===== src/rtl/cruise_regulator_if.sv =====
// rtl/cruise_regulator_if.sv - set-point / magnitude-comparator bus between regulator and comparator chain
interface cruise_regulator_if #(
   parameter int SPEED_W = 8
);
   logic [SPEED_W-1:0] SET_SPEED;
   logic               L;
   logic               EQ;
   logic               G;

   modport master (output SET_SPEED, input L, input EQ, input G);
   modport slave  (input SET_SPEED, output L, output EQ, output G);
endinterface


===== src/rtl/cruise_regulator.sv =====
// rtl/cruise_regulator.sv - cruise mode FSM, set-point register and debounced throttle commands
module cruise_regulator #(
   parameter int SPEED_W   = 8,
   parameter int MIN_SPEED = 40,
   parameter int HOLD_CYC  = 3
) (
   input  logic                clk,
   input  logic                rst_n,
   input  logic                on_sw,
   input  logic                set_btn,
   input  logic                resume_btn,
   input  logic                brake,
   input  logic                accel,
   input  logic [SPEED_W-1:0]  speed,
   cruise_regulator_if.master  cmp,
   output logic                ACTIVE,
   output logic                THR_UP,
   output logic                THR_DN,
   output logic                CMP_ERR
);
   typedef enum logic [1:0] {S_OFF, S_STANDBY, S_ENGAGED, S_OVERRIDE} state_t;

   localparam logic [3:0] HOLD = 4'(HOLD_CYC);

   state_t             state, state_nx;
   logic [SPEED_W-1:0] set_speed, set_speed_nx;
   logic               valid, valid_nx, sp_wr;
   logic               set_q, resume_q;
   logic               set_edge, resume_edge, speed_ok;
   logic               engaged, onehot, fault, same_class;
   logic [3:0]         cnt;
   logic               cls_g;
   logic               thr_up_nx, thr_dn_nx;

   assign set_edge    = set_btn & ~set_q;
   assign resume_edge = resume_btn & ~resume_q;
   assign speed_ok    = speed >= SPEED_W'(MIN_SPEED);
   assign engaged     = (state == S_ENGAGED);
   // exactly one of three: odd parity and not all three high
   assign onehot      = (cmp.L ^ cmp.EQ ^ cmp.G) & ~(cmp.L & cmp.EQ & cmp.G);
   assign fault       = engaged & ~onehot;
   assign same_class  = (cnt != 4'd0) && (cls_g == cmp.G);
   assign cmp.SET_SPEED = set_speed;

   always_comb begin
      state_nx     = state;
      set_speed_nx = set_speed;
      valid_nx     = valid;
      sp_wr        = 1'b0;
      if (!on_sw) begin
         state_nx     = S_OFF;
         set_speed_nx = '0;
         valid_nx     = 1'b0;
      end else begin
         case (state)
            S_OFF: state_nx = S_STANDBY;
            S_STANDBY: begin
               if (!brake) begin
                  if (set_edge && speed_ok) begin
                     set_speed_nx = speed;
                     valid_nx     = 1'b1;
                     sp_wr        = 1'b1;
                     state_nx     = S_ENGAGED;
                  end else if (resume_edge && valid) begin
                     state_nx = S_ENGAGED;
                  end
               end
            end
            S_ENGAGED, S_OVERRIDE: begin
               if (brake) begin
                  state_nx = S_STANDBY;
               end else begin
                  if (set_edge && speed_ok) begin
                     set_speed_nx = speed;
                     valid_nx     = 1'b1;
                     sp_wr        = 1'b1;
                  end
                  state_nx = accel ? S_OVERRIDE : S_ENGAGED;
               end
            end
            default: state_nx = S_OFF;
         endcase
      end
   end

   // commands also require staying engaged, so they never outlive ACTIVE
   assign thr_up_nx = engaged && (state_nx == S_ENGAGED) && !sp_wr && !fault
                      && cmp.L && same_class && (cnt == HOLD);
   assign thr_dn_nx = engaged && (state_nx == S_ENGAGED) && !sp_wr && !fault
                      && cmp.G && same_class && (cnt == HOLD);

   always_ff @(posedge clk) begin
      if (!rst_n) begin
         state     <= S_OFF;
         set_speed <= '0;
         valid     <= 1'b0;
         set_q     <= 1'b0;
         resume_q  <= 1'b0;
         ACTIVE    <= 1'b0;
         THR_UP    <= 1'b0;
         THR_DN    <= 1'b0;
         CMP_ERR   <= 1'b0;
         cnt       <= 4'd0;
         cls_g     <= 1'b0;
      end else begin
         state     <= state_nx;
         set_speed <= set_speed_nx;
         valid     <= valid_nx;
         set_q     <= set_btn;
         resume_q  <= resume_btn;
         ACTIVE    <= (state_nx == S_ENGAGED);
         THR_UP    <= thr_up_nx;
         THR_DN    <= thr_dn_nx;
         if (!on_sw)
            CMP_ERR <= 1'b0;
         else if (fault)
            CMP_ERR <= 1'b1;
         if (!engaged || fault || cmp.EQ || sp_wr) begin
            cnt <= 4'd0;
         end else if (same_class) begin
            if (cnt != HOLD)
               cnt <= cnt + 4'd1;
         end else begin
            cnt   <= 4'd1;
            cls_g <= cmp.G;
         end
      end
   end
endmodule


===== src/flat_wrapper.sv =====
// flat-port wrapper written by rule: the top's interface ports become plain ports
module cruise_regulator_flat 
#(
   parameter int SPEED_W   = 8,
   parameter int MIN_SPEED = 40,
   parameter int HOLD_CYC  = 3
)
  (clk, rst_n, on_sw, set_btn, resume_btn, brake, accel, speed, ACTIVE, THR_UP, THR_DN, CMP_ERR, cmp_SET_SPEED, cmp_L, cmp_EQ, cmp_G);
  cruise_regulator_if #(.SPEED_W(SPEED_W)) cmp_i ();
  input  logic clk;
  input  logic rst_n;
  input  logic on_sw;
  input  logic set_btn;
  input  logic resume_btn;
  input  logic brake;
  input  logic accel;
  input  logic [SPEED_W-1:0] speed;
  output logic ACTIVE;
  output logic THR_UP;
  output logic THR_DN;
  output logic CMP_ERR;
  output wire logic [$bits(cmp_i.SET_SPEED)-1:0] cmp_SET_SPEED;
  input wire logic [$bits(cmp_i.L)-1:0] cmp_L;
  input wire logic [$bits(cmp_i.EQ)-1:0] cmp_EQ;
  input wire logic [$bits(cmp_i.G)-1:0] cmp_G;
  assign cmp_SET_SPEED = cmp_i.SET_SPEED;
  assign cmp_i.L = cmp_L;
  assign cmp_i.EQ = cmp_EQ;
  assign cmp_i.G = cmp_G;
  cruise_regulator #(.SPEED_W(SPEED_W), .MIN_SPEED(MIN_SPEED), .HOLD_CYC(HOLD_CYC)) u_core (.clk(clk), .rst_n(rst_n), .on_sw(on_sw), .set_btn(set_btn), .resume_btn(resume_btn), .brake(brake), .accel(accel), .speed(speed), .cmp(cmp_i), .ACTIVE(ACTIVE), .THR_UP(THR_UP), .THR_DN(THR_DN), .CMP_ERR(CMP_ERR));
endmodule

===== config.mk =====
export PLATFORM = ihp-sg13g2
export DESIGN_NAME = cruise_regulator_flat
export DESIGN_NICKNAME = d
export VERILOG_FILES = /design/src/rtl/cruise_regulator_if.sv /design/src/rtl/cruise_regulator.sv /design/src/flat_wrapper.sv
export SDC_FILE = /design/constraint.sdc
export NUM_CORES = 1
export LEC_CHECK = 0
export BUFFER_PORTS_ARGS = -buffer_cell sg13g2_buf_2
export CAP_MARGIN = 15
export CORE_AREA = 20 20 83 86
export CTS_CLUSTER_DIAMETER = 50
export CTS_CLUSTER_SIZE = 8
export DETAILED_ROUTE_END_ITERATION = 10
export DIE_AREA = 0 0 103 106
export PLACE_DENSITY = 0.89
export SYNTH_ARGS = -nofsm -noshare
export SYNTH_HDL_FRONTEND = slang
export SYNTH_SLANG_ARGS = --single-unit

===== constraint.sdc =====
create_clock -name clk -period 1.4 [get_ports clk]
set_input_delay 0.28 -clock clk [delete_from_list [all_inputs] [get_ports clk]]
set_output_delay 0.28 -clock clk [all_outputs]
set_load 0.01 [all_outputs]

==> metrics.cfg <==
[grt]
metal4_usage=0
globalRouteOverflowTotal=0
grt_start_max_net_pins=9
grt_pass1_wl_um=5920
antenna_found_initial=0
top_usage_layer=Metal2
grt_pass1_vias=943
grt_use_metal3=0.0642
metal2_usage=0.152
grt_usage=0.0506

[die]
initial_core_util=0.523
die_w_um=103
row_count=16
tap_cells=0
dieArea_um2=10900
io_pins=30
fp.dieH_um=106
core_area_um2=3770

[cts]
tritoncts=done
cts-resized-gates=0
clk_path_buf_depth=2
cts.sinks=22
cts_setup_buffers=0
cts_max_level=2
clock-root-buffer=buf_2
numCtsBuffers=5
worstSkewPairLatency_ns=0.20
cts.clk_slew.worst_paths_ns=0.07
cts_hold_buf=0

[logic_synthesis]
ys_seq_area_frac=0.546
avgSynthCellArea_um2=17.2
synth_cells=115
synthDistinctLibCells=27
netlist_area_um2=1970
ys_ff_latch=22
synthFlopType=dfrbpq_1
yosys_warnings=1

[outcome]
status=finished clean

[timing]
setup_viol=0
clock-skew-final_ns=0.00352
grt_setup_unrepaired=no
hold-worst-slack_ns=0.227
fin_crit_ns=1.12
slew_headroom=0.908
drv_slew=0
fmax_ghz=0.896
layout_setup_ws_ns=0.284
drv_fanout=0
tns_ns=0
fin_crit_sh=0.797
hold_viol_final=0
tightest_slew_ns=0.231

[finish]
area_delta_synth_final_pct=23.0
num-nets-final=190
drive_gt1_frac=0.215
finish.utilization=0.643
n_fill_cell=200
antenna_cells=0

[critical_path]
critPathKind=register to register
crit_path_max_fanout=8
r2r_slack_ns=0.28
cp-start-kind=register
path_buf_inv=1
end_kind=register
critPathMaxStageDelay_ns=0.26
path_cells=or2_1, and3_1, nand2_2, buf_1, nand2_1, a21oi_1
cp.required_ns=1.48
slowest_stage=dfrbpq_1
crit_family=simple AND/OR/NAND/NOR gates
cp.arrival_ns=1.20

[placement]
io_buffers=29
pre_cts_slack_ns=0.174
routabilityCongestion=0.483
dp_hpwl_um=2990

[route]
ant_nets=0
first_iter_violations=43
via_count=889
post-route-drc-count=0
via_per_inst=5.17
totalWireLength_um=3600
drt-pass1-iter-count=4
wl_per_cell_um=20.9

[pwr]
power.total_mw=1.13
powerDensity_nw_per_um2=465
p_leak_nw=93.2
peakVddDrop_v=0.00428

[hold_path]
hold_class=primary input to register

[run]
drv_cap=0

-- worst paths after layout --
check	start	endpoint	depth (start not counted)
max	u_core.state[1]	u_core.cmp.SET_SPEED[4]	6
min	resume_btn	u_core.resume_q	2
max reg2reg	u_core.state[1]	u_core.cmp.SET_SPEED[4]	6
min reg2reg	u_core.CMP_ERR	u_core.CMP_ERR	2
-- layout make-up --
type,count,area [µm²],share of cell area
sequential,22,1080,0.444
multi-input combinational,86,833,0.343
timing repair buffer,31,278,0.114
tie,22,160,0.0658
clock buffer,5,45.4,0.0187
inverter,4,21.8,0.00898
clock inverter,2,10.9,0.00449
-- power breakdown --
part | switching [mW] | internal [mW]
combinational | 0.0376 | 0.0293
clock | 0.132 | 0.0757
sequential | 0.00268 | 0.850
-- metal layers --
layer | up-vias | routed length (µm)
Metal5 | - | 0
Metal4 | 0 | 68
Metal3 | 18 | 1320
Metal2 | 379 | 2200
Metal1 | 492 | -
-- synthesized netlist by cell type, types with 2 or more instances --
cell type | instances | share of area
o21ai_1 | 5 | 0.023
nor3_1 | 3 | 0.014
nand4_1 | 2 | 0.011
nand3_1 | 5 | 0.023
xnor2_1 | 2 | 0.015
nor2_1 | 9 | 0.033
inv_1 | 4 | 0.011
and2_1 | 10 | 0.046
or2_1 | 2 | 0.0092
xor2_1 | 2 | 0.015
dfrbpq_1 | 22 | 0.55
nand2_1 | 13 | 0.048
a21oi_1 | 12 | 0.055
nand2b_1 | 7 | 0.032
mux2_1 | 4 | 0.037
nor2b_1 | 2 | 0.0092
-- cells in the final DEF (no fill, tap or decap) --
master,count
dfrbpq_1,22
xor2_1,2
buf_2,34
nand2b_1,7
nand2_2,1
buf_1,2
nand3b_1,1
xnor2_1,2
nor2_1,9
nand4_1,2
a22oi_1,1
and3_1,1
nand2_1,13
a221oi_1,1
and2_1,10
a21oi_1,12
o21ai_1,5
or2_1,2
mux2_1,4
nand2b_2,1
nor2b_1,2
nor3_1,3
nand3_1,5
nor2b_2,1
and4_1,1
inv_1,6
tiehi,22
-- stage by stage --
stage          std cells  instance area [µm²]
3_3_place_gp         165                 2370
2_1_floorplan        136                 2120
4_1_cts              172                 2430
5_1_grt              172                 2430
6_report             172                 2430
3_5_place_dp         165                 2370
-- registers in the layout, summed over array words and instances (netlist names) --
name	cells
u_core.ACTIVE	1
u_core.resume_q	1
u_core.state	2
u_core.cmp.SET_SPEED	8
u_core.cls_g	1
u_core.THR_UP	1
u_core.valid	1
u_core.set_q	1
u_core.THR_DN	1
u_core.cnt	4
u_core.CMP_ERR	1
-- kinds of logic after synthesis --
kind of cell              Yosys count  share of synthesized area
AOI/OAI and AO/OA                  19                     0.0911
other                               1                    0.00368
DFF                                22                      0.546
and+or+nand+nor                    59                      0.265
xor gates and xnor gates            4                     0.0294
buffers and inverters               6                     0.0276
muxes                               4                     0.0368
-- worst register-to-register path: cells and delay by family, from the launching register on --
kind            cells  stage delay, ns
compound gates      1            0.07
buf+inv             1            0.15
flops               1            0.26
simple gates        4            0.52
Power figures use the tool's default switching activity.
